**config.mk**
```make
export PLATFORM = ihp-sg13g2
export DESIGN_NAME = ps2_mouse_cursor
export DESIGN_NICKNAME = d
export VERILOG_FILES = /design/src/rtl/ps2_mouse_cursor.sv
export SDC_FILE = /design/constraint.sdc
export NUM_CORES = 1
export LEC_CHECK = 0
export BUFFER_PORTS_ARGS = -buffer_cell sg13g2_buf_4
export CAP_MARGIN = 30
export CORE_UTILIZATION = 30
export DETAILED_ROUTE_END_ITERATION = 16
export GPL_TIMING_DRIVEN = 0
export PLACE_DENSITY = 0.57
export SLEW_MARGIN = 30
export SYNTH_ARGS = -nofsm -noshare
export SYNTH_HDL_FRONTEND = slang
export SYNTH_SLANG_ARGS = --single-unit
```
**constraint.sdc**
```tcl
create_clock -name clk -period 2.76 [get_ports clk]
set_clock_uncertainty 0.2 [all_clocks]
set_input_delay 0.276 -clock clk [delete_from_list [all_inputs] [get_ports clk]]
set_output_delay 0.276 -clock clk [all_outputs]
set_load 0.02 [all_outputs]
```
**src/rtl/ps2_mouse_cursor.sv**
```systemverilog
// PS/2 mouse packet framer and screen-clamped cursor accumulator.
// Optional build macro MOUSE_ACCEL_EN doubles deltas whose magnitude exceeds ACCEL_THRESH.
module ps2_mouse_cursor #(
  parameter int H_MAX          = 639,
  parameter int V_MAX          = 479,
  parameter int TIMEOUT_CYCLES = 500000,
  parameter int ACCEL_THRESH   = 8
) (
  input  logic       clk,
  input  logic       rst_n,
  input  logic       stream_en,
  input  logic       rx_done_tick,
  input  logic [7:0] rx_data,
  output logic [9:0] cursor_x,
  output logic [9:0] cursor_y,
  output logic [2:0] buttons,
  output logic       packet_valid,
  output logic       sync_err
);

  localparam int CW = $clog2(TIMEOUT_CYCLES + 1);
  localparam logic [CW-1:0] CNT_LAST = CW'(TIMEOUT_CYCLES - 1);
  localparam logic signed [11:0] HM = 12'(H_MAX);
  localparam logic signed [11:0] VM = 12'(V_MAX);

  typedef enum logic [1:0] {
    BYTE0,
    BYTE1,
    BYTE2,
    UPDATE
  } state_e;

  state_e        state_q, state_d;
  logic [CW-1:0] cnt_q, cnt_d;
  logic [7:0]    stat_q, stat_d;
  logic [7:0]    xb_q, xb_d;
  logic [7:0]    yb_q, yb_d;
  logic [9:0]    cx_q, cx_d;
  logic [9:0]    cy_q, cy_d;
  logic [2:0]    btn_q, btn_d;
  logic          pv_q, pv_d;
  logic          se_q, se_d;
  logic [1:0]    rsync_q;
  logic          rst_int_n;

  logic signed [11:0] dx, dy, nx, ny;
  logic [9:0]         nx_c, ny_c;

  // Sign-extend, apply overflow masking and optional acceleration.
  function automatic logic signed [11:0] delta(
    input logic       sgn,
    input logic [7:0] b,
    input logic       ovf
  );
    logic signed [9:0] d;
    d = ovf ? 10'sd0 : $signed({sgn, sgn, b});
`ifdef MOUSE_ACCEL_EN
    if (d > $signed(10'(ACCEL_THRESH)) ||
        d < -$signed(10'(ACCEL_THRESH)))
      d = d <<< 1;
`endif
    return {{2{d[9]}}, d};
  endfunction

  // Reset asserts asynchronously, releases on a clock edge.
  always_ff @(posedge clk or negedge rst_n) begin
    if (!rst_n) rsync_q <= 2'b00;
    else        rsync_q <= {rsync_q[0], 1'b1};
  end

  assign rst_int_n = rsync_q[1];

  // New position from latched packet bytes, clamped to the screen.
  always_comb begin
    dx = delta(stat_q[4], xb_q, stat_q[6]);
    dy = delta(stat_q[5], yb_q, stat_q[7]);
    nx = $signed({2'b00, cx_q}) + dx;
    ny = $signed({2'b00, cy_q}) - dy;
    nx_c = nx[9:0];
    ny_c = ny[9:0];
    if (nx < 12'sd0)   nx_c = '0;
    else if (nx > HM)  nx_c = 10'(H_MAX);
    if (ny < 12'sd0)   ny_c = '0;
    else if (ny > VM)  ny_c = 10'(V_MAX);
  end

  // Packet framing, timeout and output update.
  always_comb begin
    state_d = state_q;
    cnt_d   = '0;
    stat_d  = stat_q;
    xb_d    = xb_q;
    yb_d    = yb_q;
    cx_d    = cx_q;
    cy_d    = cy_q;
    btn_d   = btn_q;
    pv_d    = 1'b0;
    se_d    = 1'b0;
    if (!stream_en) begin
      state_d = BYTE0;
    end else begin
      unique case (state_q)
        BYTE0: begin
          if (rx_done_tick) begin
            if (rx_data[3]) begin
              stat_d  = rx_data;
              state_d = BYTE1;
            end else begin
              se_d = 1'b1;
            end
          end
        end
        BYTE1: begin
          if (rx_done_tick) begin
            xb_d    = rx_data;
            state_d = BYTE2;
          end else if (cnt_q == CNT_LAST) begin
            state_d = BYTE0;
            se_d    = 1'b1;
          end else begin
            cnt_d = cnt_q + 1'b1;
          end
        end
        BYTE2: begin
          if (rx_done_tick) begin
            yb_d    = rx_data;
            state_d = UPDATE;
          end else if (cnt_q == CNT_LAST) begin
            state_d = BYTE0;
            se_d    = 1'b1;
          end else begin
            cnt_d = cnt_q + 1'b1;
          end
        end
        UPDATE: begin
          cx_d    = nx_c;
          cy_d    = ny_c;
          btn_d   = stat_q[2:0];
          pv_d    = 1'b1;
          state_d = BYTE0;
        end
        default: state_d = BYTE0;
      endcase
    end
  end

  // State and output registers.
  always_ff @(posedge clk or negedge rst_int_n) begin
    if (!rst_int_n) begin
      state_q <= BYTE0;
      cnt_q   <= '0;
      stat_q  <= '0;
      xb_q    <= '0;
      yb_q    <= '0;
      cx_q    <= 10'(H_MAX / 2);
      cy_q    <= 10'(V_MAX / 2);
      btn_q   <= '0;
      pv_q    <= 1'b0;
      se_q    <= 1'b0;
    end else begin
      state_q <= state_d;
      cnt_q   <= cnt_d;
      stat_q  <= stat_d;
      xb_q    <= xb_d;
      yb_q    <= yb_d;
      cx_q    <= cx_d;
      cy_q    <= cy_d;
      btn_q   <= btn_d;
      pv_q    <= pv_d;
      se_q    <= se_d;
    end
  end

  assign cursor_x     = cx_q;
  assign cursor_y     = cy_q;
  assign buttons      = btn_q;
  assign packet_valid = pv_q;
  assign sync_err     = se_q;

endmodule
```
; ---- Word-level counts from Yosys, hierarchy flattened
; Cells that the tools add are included.
[op_classes]
addsub = 3
n_eq_ne = 6
n_mux = 25
magnitude_cmp = 4
reduce_logical = 7
[op_table]
columns = cell, n
row1 = $mux W19, 4
row2 = $mux W10, 6
row3 = $lt A12 B1 Y1 const B, 2
row4 = $add A19 B1 Y19 const B, 1
row5 = $eq A19 B19 Y1 const B, 1
row6 = $add A11 B10 Y12, 1
row7 = $gt A12 B10 Y1 const B, 1
row8 = $gt A12 B11 Y1 const B, 1
row9 = $mux W2, 6
row10 = $sub A11 B10 Y12, 1
row11 = $pmux W2 S4, 1
row12 = $mux W1, 7
row13 = $ne A3 B3 Y1 const B, 2
row14 = $reduce_and A3 Y1, 2
row15 = $eq A2 B2 Y1 const B, 2
row16 = $reduce_and A2 Y1, 2
row17 = $reduce_and A4 Y1, 1
row18 = $eq A2 B1 Y1 const B, 1
row19 = $logic_not A2 Y1, 1
row20 = $pmux W1 S2, 1
row21 = $reduce_or A2 Y1, 1
[word_totals]
wordCells = 56
inputBits = 12
reg_bits = 72

; ---- Depth between registers and ports, before layout
; Gate-level depths: netlist of the first run.
[logic_depth]
ltp_word = 5
depth_mapped = 13
depth_no_buf = 10

; ---- Worst setup path before layout of the first run
; No wires, ideal clock.
[synth_timing]
path_kind = reg-to-reg
start = reg cnt_q[1]
end = reg cnt_q[17]
t_required_ns = 2.439
setup_time_ns = 0.121
period_less_slack_ns = 1.964
stages_incl_launch_ff = 14
arrival_time_ns = 1.642
n_path_buf = 3
slack_ns = 0.796
path_cell_list = dfrbpq_1 and4_1 and2_1 buf_2 and4_1 buf_1 and4_1 nand3_1 nor2_1 and2_1 buf_1 nand3_1 xor2_1 nor2_1
[synth_via]
elab_chain_cells = 5
elab_cells_between_ends = 6
[synth_rtl]
columns = element, line
row1 = from (decl), 34  ; logic [CW-1:0] cnt_q, cnt_d;
row2 = from (signal assigned), 162  ; cnt_q <= cnt_d;
row3 = $add A19 B1 Y19 / $eq A19 B19 Y1 (equally long branches), --
row4 = $mux W19 *, "117, 128"
row5 = $mux W19 *, 114  ; if (rx_done_tick) begin
row6 = $mux W19 *, --
row7 = $mux W19 *, 99  ; if (!stream_en) begin
row8 = via cnt_d[17], 34
; The timed path passes the listed nets; every way through them passes the cells marked *.
; A chain may end at the register's enable or synchronous reset.

; ---- Final worst setup path of the first run
[layout_timing]
start = reg yb_q[2]
end = reg cy_q[2] (netlist: cursor_y[2])
[layout_via]
elab_chain_cells = 5
elab_cells_between_ends = 6
[layout_rtl]
columns = element, line
row1 = from (decl), 37  ; logic [7:0] yb_q, yb_d;
row2 = from (signal assigned), 165  ; yb_q <= yb_d;
row3 = $mux W10 *, 56  ; d = ovf ? 10'sd0 : $signed({sgn, sgn, b});
row4 = $sub A11 B10 Y12 *, 78  ; ny = $signed({2'b00, cy_q}) - dy;
row5 = $gt A12 B10 Y1, 84  ; else if (ny > VM) ny_c = 10'(V_MAX);
row6 = $mux W10, 84
row7 = $mux W10 *, 83  ; if (ny < 12'sd0) ny_c = '0;
row8 = to (signal assigned), 156  ; cy_q <= 10'(V_MAX / 2);
row9 = to (signal assigned), 167  ; cy_q <= cy_d;
row10 = to (decl), 39  ; logic [9:0] cy_q, cy_d;
; Every way passes the cells marked *; elsewhere a longest branch is shown, timed or not.

==> results of run 1 <==
-- power groups by stage --
stage | logic (W) | registers, W | clock network [W]
final | 0.00126 | 0.00175 | 0.00125
after global routing | 0.00140 | 0.00176 | 0.00131
after CTS | 0.00126 | 0.00174 | 0.00127
after detailed placement | 0.00124 | 0.00176 | 0
after global placement | 0.00118 | 0.00177 | 0
after floorplan | 0.000895 | 0.00175 | 0
-- layout make-up --
cell class,count,area share
repair buffers,72,0.0900
flip-flops and latches,70,0.358
inverters,33,0.0197
multi-input cells,365,0.403
clock inverters,10,0.00569
plain buffers,38,0.0432
tie cells,2,0.00152
clock buffers,17,0.0783
-- path summary, 6_finish.rpt --
kind | startpoint | end
worst max-delay path | yb_q[2]$_DFFE_PN0P_ | cursor_y[2]$_DFFE_PN1P_
worst min-delay path | rx_done_tick | state_q[1]$_DFFE_PN0P_
worst max register to register | yb_q[2]$_DFFE_PN0P_ | cursor_y[2]$_DFFE_PN1P_
worst min register to register | stat_q[2]$_DFFE_PN0P_ | buttons[2]$_DFFE_PN0P_
max in group asynchronous | rsync_q[1]$_DFF_PN0_ | xb_q[6]$_DFFE_PN0P_
min in group asynchronous | rsync_q[1]$_DFF_PN0_ | yb_q[7]$_DFFE_PN0P_
-- per-stage QoR --
step	cell area [µm²]	power, W
after floorplan	7910	0.00264
after global placement	8400	0.00295
after detailed placement	8590	0.00300
after CTS	9560	0.00427
after global routing	9570	0.00447
final	9570	0.00425
-- what timing repair did --
action | in CTS | in global routing
setup endpoints to repair | 0 | 4
gates resized for setup | 0 | 0
hold buffers | 10 | 0
setup buffers | 0 | 2
hold endpoints to repair | 26 | 0
-- metal layers --
| metal | part of all wire | vias to the layer above | track usage | routed length, µm |
|---|---|---|---|---|
| Metal1 | - | 2000 | - | - |
| Metal4 | 0.024 | 2 | 0.000798 | 383 |
| Metal3 | 0.45 | 78 | 0.0959 | 7150 |
| Metal2 | 0.53 | 1766 | 0.135 | 8490 |
| Metal5 | 0.0015 | - | 0 | 24 |
-- kinds of logic (layout without fill, tap and decap cells) --
kind of cell	after synthesis	after routing
AOI/OAI and AO/OA	86	86
and+or+nand+nor	224	224
muxes	23	23
DFF	70	70
other	2	2
buffers and inverters	71	170
xor gates and xnor gates	32	32
-- state kept, by name, indices dropped and copies added (netlist names) --
register / count
cnt_q: 19
cursor_x: 10
cursor_y: 9
xb_q: 8
yb_q: 8
stat_q: 7
buttons: 3
rsync_q: 2
state_q: 2
packet_valid: 1
sync_err: 1
-- tightest hold or removal path: cells and delay by family --
kind            cells  cell delay (ps)
simple gates        2              110
buf+inv             1               70
compound gates      1               40
-- cells in the final DEF (no fill, tap or decap), drive strengths merged --
cell type	n
or4	10
or3	5
xor2	14
and3	11
nor3	10
nand3b	1
inv	43
nand3	16
a21oi	17
and2	10
nor4	12
nand2	37
a21o	6
dlygate4sd3	10
mux2	23
a22oi	11
tielo	1
and4	8
o21ai	39
tiehi	1
nor2	60
xnor2	18
dfrbpq	70
nand2b	17
nor2b	14
a221oi	13
nand4	9
or2	4
buf	117
==> flow_summary.html, run 1 <==
<table>
<tr><th>Metric</th><th>Value</th></tr>
<tr><th colspan="2">Power and ir drop</th></tr>
<tr><td>Internal Dissipation</td><td>roughly 0.0031 W</td></tr>
<tr><td>Share of power burned in combinational logic</td><td>0.297</td></tr>
<tr><td>P_leak</td><td>approximately 1100 nW</td></tr>
<tr><td>Power density normalized to cell area</td><td>444 nW/µm²</td></tr>
<tr><td>Maximum vdd ir drop</td><td>5.89 mV</td></tr>
<tr><td>Net Sw Frac</td><td>0.276</td></tr>
<tr><td>Part of the power in registers</td><td>0.410</td></tr>
<tr><td>Sw Pwr</td><td>0.00118 W</td></tr>
<tr><td>Clock power frac</td><td>0.293</td></tr>
<tr><th colspan="2">Worst setup path</th></tr>
<tr><td>CP peak stage delay</td><td>around 240 ps</td></tr>
<tr><td>Worst Path Max Fanout</td><td>8</td></tr>
<tr><td>Gate family responsible for the most delay along the worst path</td><td>simple AND/OR/NAND/NOR gates</td></tr>
<tr><td>Total buffers and inverters traversed by the critical path</td><td>4</td></tr>
<tr><td>WP data required</td><td>between 2000 and 3000 ps</td></tr>
<tr><td>Series of cell instances along the critical path</td><td>a22oi_1, a221oi_1, buf_4, buf_1, nand3_1, and4_1, a221oi_1, nor4_2, nor3_1, buf_2, buf_1, o21ai_1, nand2_1, and3_1</td></tr>
<tr><td>Minimum setup slack among reg-to-reg paths</td><td>roughly 290 ps</td></tr>
<tr><td>CP Class</td><td>flip-flop to flip-flop</td></tr>
<tr><td>Startpoint type of the worst setup path</td><td>flip-flop</td></tr>
<tr><td>WP depth</td><td>14</td></tr>
<tr><td>Arrival time reported for the critical path endpoint</td><td>2440 ps</td></tr>
<tr><td>Worst reg-to-reg path cell count</td><td>14</td></tr>
<tr><td>Endpoint type of the worst setup path</td><td>flip-flop</td></tr>
<tr><td>Library cell contributing the largest single delay on the critical path</td><td>dfrbpq_1</td></tr>
<tr><th colspan="2">Placement</th></tr>
<tr><td># port buffers</td><td>34</td></tr>
<tr><td>Placer's final routability congestion estimate</td><td>around 0.47</td></tr>
<tr><td># placed instances</td><td>approximately 570</td></tr>
<tr><td>Worst slack at placement</td><td>~210 ps</td></tr>
<tr><td>Detail Placement HPWL</td><td>12.2 mm</td></tr>
<tr><th colspan="2">Synthesis</th></tr>
<tr><td>Simple-gate portion of the synthesized area</td><td>0.262</td></tr>
<tr><td>Unique masters post-synth</td><td>38</td></tr>
<tr><td>Flops &amp; latches, synth</td><td>70</td></tr>
<tr><td>Library cell with the largest summed area after synthesis</td><td>dfrbpq_1</td></tr>
<tr><td>XOR/XNOR share of the synthesized area</td><td>0.0587</td></tr>
<tr><td>Leading cell type by number of instances after synthesis</td><td>dfrbpq_1</td></tr>
<tr><td>Area of the mapped netlist</td><td>approximately 7900 µm²</td></tr>
<tr><td>Number of instances in the synthesized netlist</td><td>about 510</td></tr>
<tr><td>Predominant post-synthesis flop cell</td><td>dfrbpq_1</td></tr>
<tr><td>Seq/Total Area, Yosys</td><td>0.434</td></tr>
<tr><td>Synthesized area divided by synthesized cell count</td><td>15.6 µm²</td></tr>
<tr><td>Warning count from the yosys run</td><td>1</td></tr>
<tr><td>Fraction of the mapped netlist area in compound gates</td><td>0.114</td></tr>
<tr><td>Most frequent cells after synthesis</td><td>dfrbpq_1, nor2_1, o21ai_1</td></tr>
<tr><td>Net count after synthesis</td><td>520</td></tr>
<tr><td>Main combinational cell family by area after synthesis</td><td>simple AND/OR/NAND/NOR gates</td></tr>
<tr><td>Cell types occupying the most area after synthesis</td><td>dfrbpq_1, nor2_1, mux2_1</td></tr>
<tr><td>Share of Yosys cell area claimed by the top area cell type</td><td>0.434</td></tr>
<tr><td>Mux cell area share after synthesis</td><td>0.0530</td></tr>
<tr><th colspan="2">STA</th></tr>
<tr><td>Part of the cycle the worst path needs</td><td>0.896</td></tr>
<tr><td>Endpoints failing setup</td><td>0</td></tr>
<tr><td>Slew @ Worst Pin</td><td>276 ps</td></tr>
<tr><td>Slew margin rel.</td><td>0.890</td></tr>
<tr><td>Max-fanout violation count</td><td>1</td></tr>
<tr><td>Fin crit period</td><td>2470 ps</td></tr>
<tr><td>Setup repair after global routing missed its margin</td><td>no</td></tr>
<tr><td>Final Hold Violating Endpoints</td><td>0</td></tr>
<tr><td>Highest achievable clock rate</td><td>roughly 400 MHz</td></tr>
<tr><td>Worst hold slack across all endpoints</td><td>approximately 39 ps</td></tr>
<tr><td>Final-layout setup total negative slack</td><td>0 ps</td></tr>
<tr><td>Setup ws final</td><td>around 290 ps</td></tr>
<tr><td>Total count of max-transition violations in the final report</td><td>0</td></tr>
<tr><th colspan="2">Cells and area</th></tr>
<tr><td>Post-layout utilization of the core</td><td>0.373</td></tr>
<tr><td>Area used by sequential logic in the layout</td><td>between 3000 and 4000 µm²</td></tr>
<tr><td>Post-synthesis to final-layout area growth</td><td>21.1%</td></tr>
<tr><td># fillers</td><td>1,623</td></tr>
<tr><td>Final instance count without filler cells</td><td>between 600 and 700</td></tr>
<tr><td>Area taken by multi-input logic gates</td><td>between 3000 and 4000 µm²</td></tr>
<tr><td>Ant diodes</td><td>0</td></tr>
<tr><td>Net count reported at finish</td><td>between 600 and 700</td></tr>
<tr><td>Fraction of layout instances using a drive strength above 1</td><td>0.132</td></tr>
<tr><th colspan="2">Job</th></tr>
<tr><td>Max-cap viol count</td><td>0</td></tr>
<tr><th colspan="2">GRT</th></tr>
<tr><td>Number of global-route vias before repair</td><td>approximately 3,900</td></tr>
<tr><td>Aggregate global-route resource usage</td><td>0.0569</td></tr>
<tr><td>Pin count of the biggest net entering global routing</td><td>17</td></tr>
<tr><td>Wire length of the first global-routing pass</td><td>25.4 mm</td></tr>
<tr><td>Number of antenna violations at the first check in global routing</td><td>0</td></tr>
<tr><td>Remaining Overflow, GRT</td><td>0</td></tr>
<tr><th colspan="2">Clocking</th></tr>
<tr><td>Clock latency at the later pin of the worst-skew pair</td><td>290 ps</td></tr>
<tr><td>Cts bufs inserted</td><td>17</td></tr>
<tr><td>Sink count of the clock tree</td><td>70</td></tr>
<tr><td>Maximum buffer depth of the clock tree</td><td>2</td></tr>
<tr><td>Maximum level of the CTS H-tree</td><td>4</td></tr>
<tr><td>Root buffer cell</td><td>buf_8</td></tr>
<tr><td>Clock edge transition at the registers on the reported setup and hold paths</td><td>30 ps</td></tr>
<tr><td>TritonCTS clock tree</td><td>done</td></tr>
<tr><th colspan="2">Detailed routing</th></tr>
<tr><td>Total iterations of the first detailed-routing run</td><td>4</td></tr>
<tr><td>Wirelength, routed</td><td>16.0 mm</td></tr>
<tr><td>Wire length per cell</td><td>26.4 µm</td></tr>
<tr><td>Via-per-instance ratio</td><td>approximately 6.3</td></tr>
<tr><td>Number of remaining DRC errors</td><td>0</td></tr>
<tr><td>Iter 0 DRT Violations</td><td>~150</td></tr>
<tr><td>Via count of the routed design</td><td>a little under 4,000</td></tr>
<tr><td>Antenna violation net count after detailed routing</td><td>0</td></tr>
<tr><th colspan="2">Run status</th></tr>
<tr><td>Violated checks</td><td>max-fanout violations</td></tr>
<tr><td>Result of the run</td><td>finished with violations</td></tr>
<tr><th colspan="2">Floorplan</th></tr>
<tr><td>Floorplan core area</td><td>approximately 26,000 µm²</td></tr>
<tr><td>Die span in y</td><td>roughly 200 µm</td></tr>
<tr><td>Tapcells</td><td>0</td></tr>
<tr><td>Horizontal die dimension</td><td>between 150 and 200 µm</td></tr>
<tr><td>Initial Util</td><td>0.308</td></tr>
<tr><td>Site row count</td><td>42</td></tr>
<tr><td>Die footprint</td><td>~39,000 µm²</td></tr>
<tr><td>Number of top-level pins</td><td>37</td></tr>
<tr><th colspan="2">Hold path</th></tr>
<tr><td>Number of cells on the worst hold path</td><td>4</td></tr>
<tr><td>Worst min-delay path category</td><td>input port to flip-flop</td></tr>
</table>
(Power assumes the default switching activity.)
==> run 2, diff against run 1 <==
--- a/config.mk
+++ b/config.mk
@@ -5,12 +5,13 @@
 export SDC_FILE = /design/constraint.sdc
 export NUM_CORES = 1
 export LEC_CHECK = 0
+export ABC_AREA = 1
 export BUFFER_PORTS_ARGS = -buffer_cell sg13g2_buf_4
 export CAP_MARGIN = 30
 export CORE_UTILIZATION = 30
 export DETAILED_ROUTE_END_ITERATION = 16
 export GPL_TIMING_DRIVEN = 0
-export PLACE_DENSITY = 0.57
+export PLACE_DENSITY = 0.58
 export SLEW_MARGIN = 30
 export SYNTH_ARGS = -nofsm -noshare
 export SYNTH_HDL_FRONTEND = slang
==> flow_summary.html, run 2 <==
<table>
<tr><th>Metric</th><th>Value</th></tr>
<tr><th colspan="2">Run status</th></tr>
<tr><td>Result of the run</td><td>finished with violations</td></tr>
<tr><td>Violated checks</td><td>max-fanout violations</td></tr>
<tr><th colspan="2">STA</th></tr>
<tr><td>Worst hold slack across all endpoints</td><td>14.9 ps (-23.9 ps)</td></tr>
<tr><td>Part of the cycle the worst path needs</td><td>0.814 (-0.0812)</td></tr>
<tr><td>Endpoints failing setup</td><td>0 (unchanged)</td></tr>
<tr><td>Slew margin rel.</td><td>0.877 (-0.0132)</td></tr>
<tr><td>Total count of max-transition violations in the final report</td><td>0 (unchanged)</td></tr>
<tr><td>Final Hold Violating Endpoints</td><td>0 (unchanged)</td></tr>
<tr><td>Slew @ Worst Pin</td><td>309 ps (+33.0 ps)</td></tr>
<tr><td>Max-fanout violation count</td><td>1 (unchanged)</td></tr>
<tr><td>Highest achievable clock rate</td><td>445 MHz (+10%)</td></tr>
<tr><td>Setup ws final</td><td>512 ps (+224 ps)</td></tr>
<tr><td>Final-layout setup total negative slack</td><td>0 ps (unchanged)</td></tr>
<tr><td>Setup repair after global routing missed its margin</td><td>no</td></tr>
<tr><td>Fin crit period</td><td>2250 ps (-224 ps)</td></tr>
<tr><th colspan="2">Placement</th></tr>
<tr><td>Placer's final routability congestion estimate</td><td>0.459 (-3.0%)</td></tr>
<tr><td>Detail Placement HPWL</td><td>9.47 mm (-22%)</td></tr>
<tr><td># port buffers</td><td>35 (+2.9%)</td></tr>
<tr><td>Worst slack at placement</td><td>511 ps (+300 ps)</td></tr>
<tr><th colspan="2">Clocking</th></tr>
<tr><td>Clock latency at the later pin of the worst-skew pair</td><td>300 ps (about the same)</td></tr>
<tr><td>Maximum level of the CTS H-tree</td><td>4 (unchanged)</td></tr>
<tr><td>Clock edge transition at the registers on the reported setup and hold paths</td><td>30 ps (about the same)</td></tr>
<tr><td>Sink count of the clock tree</td><td>70 (unchanged)</td></tr>
<tr><td>TritonCTS clock tree</td><td>done</td></tr>
<tr><td>Root buffer cell</td><td>buf_8</td></tr>
<tr><td>Total of cells resized after clock tree synthesis</td><td>0 (unchanged)</td></tr>
<tr><td>Maximum buffer depth of the clock tree</td><td>2 (unchanged)</td></tr>
<tr><td>Cts bufs inserted</td><td>17 (unchanged)</td></tr>
<tr><th colspan="2">Cells and area</th></tr>
<tr><td>Ant diodes</td><td>0 (unchanged)</td></tr>
<tr><td>Fraction of layout instances using a drive strength above 1</td><td>0.164 (+0.0326)</td></tr>
<tr><td>Net count reported at finish</td><td>521 (-15%)</td></tr>
<tr><td>Most frequent cells in the layout</td><td>nand2_1, dfrbpq_1, inv_1, nor2_1, buf_4</td></tr>
<tr><td>Max reg flops</td><td>19 (unchanged)</td></tr>
<tr><td># fillers</td><td>1,337 (-18%)</td></tr>
<tr><td>Post-synthesis to final-layout area growth</td><td>25.2%</td></tr>
<tr><td>Largest register by flop count</td><td>cnt_q</td></tr>
<tr><th colspan="2">GRT</th></tr>
<tr><td>Number of antenna violations at the first check in global routing</td><td>0 (unchanged)</td></tr>
<tr><td>Wire length of the first global-routing pass</td><td>19.5 mm (-23%)</td></tr>
<tr><td>Aggregate global-route resource usage</td><td>0.0517 (-0.00523)</td></tr>
<tr><td>Remaining Overflow, GRT</td><td>0 (unchanged)</td></tr>
<tr><td>Number of global-route vias before repair</td><td>3,115 (-21%)</td></tr>
<tr><td>Pin count of the biggest net entering global routing</td><td>17 (unchanged)</td></tr>
<tr><th colspan="2">Synthesis</th></tr>
<tr><td>Share of Yosys cell area claimed by the top area cell type</td><td>0.521 (+0.0869)</td></tr>
<tr><td>Synthesized area divided by synthesized cell count</td><td>15.6 µm² (about the same)</td></tr>
<tr><td>Number of instances in the synthesized netlist</td><td>423 (-17%)</td></tr>
<tr><td>Warning count from the yosys run</td><td>1 (unchanged)</td></tr>
<tr><td>Area of the mapped netlist</td><td>6590 µm² (-17%)</td></tr>
<tr><td>Most frequent cells after synthesis</td><td>dfrbpq_1, nand2_1, inv_1</td></tr>
<tr><td>Cell types occupying the most area after synthesis</td><td>dfrbpq_1, nand2_1, nor2_1</td></tr>
<tr><td>Flops &amp; latches, synth</td><td>70 (unchanged)</td></tr>
<tr><td>Predominant post-synthesis flop cell</td><td>dfrbpq_1</td></tr>
<tr><td>Unique masters post-synth</td><td>30 (-21%)</td></tr>
<tr><td>Seq/Total Area, Yosys</td><td>0.521 (+0.0869)</td></tr>
<tr><td>Library cell with the largest summed area after synthesis</td><td>dfrbpq_1</td></tr>
<tr><td>Net count after synthesis</td><td>435 (-16%)</td></tr>
<tr><th colspan="2">Job</th></tr>
<tr><td>Max-cap viol count</td><td>0 (unchanged)</td></tr>
<tr><th colspan="2">Worst setup path</th></tr>
<tr><td>Worst Path Max Fanout</td><td>8 (unchanged)</td></tr>
<tr><td>Arrival time reported for the critical path endpoint</td><td>2220 ps (-220 ps)</td></tr>
<tr><td>Startpoint type of the worst setup path</td><td>flip-flop</td></tr>
<tr><td>Endpoint type of the worst setup path</td><td>flip-flop</td></tr>
<tr><td>CP Class</td><td>flip-flop to flip-flop</td></tr>
<tr><td>WP data required</td><td>2730 ps (about the same)</td></tr>
<tr><th colspan="2">Detailed routing</th></tr>
<tr><td>Antenna violation net count after detailed routing</td><td>0 (unchanged)</td></tr>
<tr><td>Total iterations of the first detailed-routing run</td><td>4 (unchanged)</td></tr>
<tr><td>Iter 0 DRT Violations</td><td>104 (-28%)</td></tr>
<tr><td>Number of remaining DRC errors</td><td>0 (unchanged)</td></tr>
<tr><td>Wirelength, routed</td><td>12.2 mm (-24%)</td></tr>
<tr><td>Via-per-instance ratio</td><td>5.78 (-8.8%)</td></tr>
<tr><td>Via count of the routed design</td><td>2,986 (-22%)</td></tr>
<tr><td>Wire length per cell</td><td>23.6 µm (-11%)</td></tr>
<tr><th colspan="2">Power and ir drop</th></tr>
<tr><td>Maximum vdd ir drop</td><td>9.19 mV (+56%)</td></tr>
<tr><td>P_leak</td><td>864 nW (-19%)</td></tr>
<tr><td>Pwr Total</td><td>0.00378 W (-11%)</td></tr>
<tr><td>Power density normalized to cell area</td><td>459 nW/µm² (+3.2%)</td></tr>
<tr><th colspan="2">Floorplan</th></tr>
<tr><td>Site row count</td><td>38 (-9.5%)</td></tr>
<tr><td>Number of top-level pins</td><td>37 (unchanged)</td></tr>
<tr><td>Die span in y</td><td>183 µm (-7.2%)</td></tr>
<tr><td>Tapcells</td><td>0 (unchanged)</td></tr>
<tr><td>Die footprint</td><td>33,600 µm² (-14%)</td></tr>
<tr><td>Initial Util</td><td>0.310 (+0.00227)</td></tr>
<tr><td>Floorplan core area</td><td>21,200 µm² (-17%)</td></tr>
<tr><td>Horizontal die dimension</td><td>183 µm (-7.2%)</td></tr>
<tr><th colspan="2">Hold path</th></tr>
<tr><td>Worst min-delay path category</td><td>input port to flip-flop</td></tr>
</table>
==> run 2: cell count changes after synthesis, moves of 11 or more <==
| cell | before | now |
|---|---|---|
| nand2_1 | 37 | 70 |
| o21ai_1 | 39 | 16 |
| inv_1 | 28 | 48 |
| buf_1 | 23 | 6 |
| a21oi_1 | 15 | 30 |
| nand2_2 | 0 | 15 |
| nor2_1 | 60 | 46 |
| nand2b_1 | 17 | 4 |
| xor2_1 | 14 | 1 |
| a221oi_1 | 13 | 1 |
| and3_1 | 11 | 0 |
==> run 2: timing repair <==
action | in CTS | in global routing
hold buffers | 13 | 0
setup buffers | 0 | 0
hold endpoints to repair | 23 | 0
setup endpoints to repair | 0 | 0
==> run 2: final timing paths <==
| check | startpoint | end | slack (ps) | cells past startpoint |
|---|---|---|---|---|
| max | stat_q[7]$_DFFE_PN0P_ | cursor_y[4]$_DFFE_PN0P_ | 510 | 20 |
| min | rx_data[0] | xb_q[0]$_DFFE_PN0P_ | 10 | 3 |
| max reg2reg | stat_q[7]$_DFFE_PN0P_ | cursor_y[4]$_DFFE_PN0P_ | 510 | 20 |
| min reg2reg | cnt_q[0]$_DFF_PN0_ | cnt_q[0]$_DFF_PN0_ | 80 | 1 |
| max in group asynchronous | rsync_q[1]$_DFF_PN0_ | xb_q[3]$_DFFE_PN0P_ | 1560 | 3 |
| min in group asynchronous | rst_n | rsync_q[0]$_DFF_PN0_ | 320 | 2 |
==> run 2: worst max-delay path, stage by stage, from the launching register on <==
cell      delay, ps
dfrbpq_1        170
inv_2            60
buf_8            80
buf_1           150
a21oi_1         140
a21oi_2         100
o21ai_1         100
nand2_1          50
nand2_1          80
nand2_1          50
nand2_1          80
nand2_1          60
nand3_1         100
nand3_1          90
nand2_1          90
nand3_1          90
nand2_1          90
a21oi_2         160
nand2_1          80
nand2_1          50
o21ai_1          50
==> run 2: per-layer routing <==
metal	track usage	wire [µm]
Metal2	0.123	6550
Metal5	0	0
Metal3	0.0859	5420
Metal4	0.00160	218
==> run 2: power breakdown <==
| part | switching (W) | internal, W | total [W] |
|---|---|---|---|
| clock network | 0.000367 | 0.000877 | 0.00124 |
| logic | 0.000461 | 0.000373 | 0.000834 |
| registers | 0.0000852 | 0.00162 | 0.00171 |
==> run 2: cell families after synthesis <==
| family | count (synthesis) | synth area share |
|---|---|---|
| flops | 70 | 0.521 |
| simple gates | 197 | 0.248 |
| xor+xnor | 21 | 0.0463 |
| mux | 16 | 0.0441 |
| compound gates | 53 | 0.0765 |
| other cells | 2 | 0.00220 |
| buf+inv | 64 | 0.0622 |
==> run 2: layout make-up <==
| class | instances | area [µm²] | area share |
|---|---|---|---|
| plain buffers | 8 | 76.2 | 0.00924 |
| clock buffers | 17 | 749 | 0.0908 |
| clock inverters | 10 | 54.4 | 0.00660 |
| inverters | 56 | 334 | 0.0405 |
| multi-input cells | 287 | 2730 | 0.331 |
| flip-flops and latches | 70 | 3430 | 0.416 |
| tie cells | 2 | 14.5 | 0.00176 |
| repair buffers | 67 | 858 | 0.104 |
==> run 2: metrics by stage <==
| stage | cell area, µm² | utilization | cells |
|---|---|---|---|
| 2_1_floorplan | 6590 | - | 423 |
| 5_1_grt | 8250 | 0.389 | 517 |
| 4_1_cts | 8250 | 0.389 | 517 |
| 3_5_place_dp | 7230 | 0.341 | 477 |
| 6_report | 8250 | 0.389 | 517 |
| 3_3_place_gp | 7100 | 0.334 | 458 |
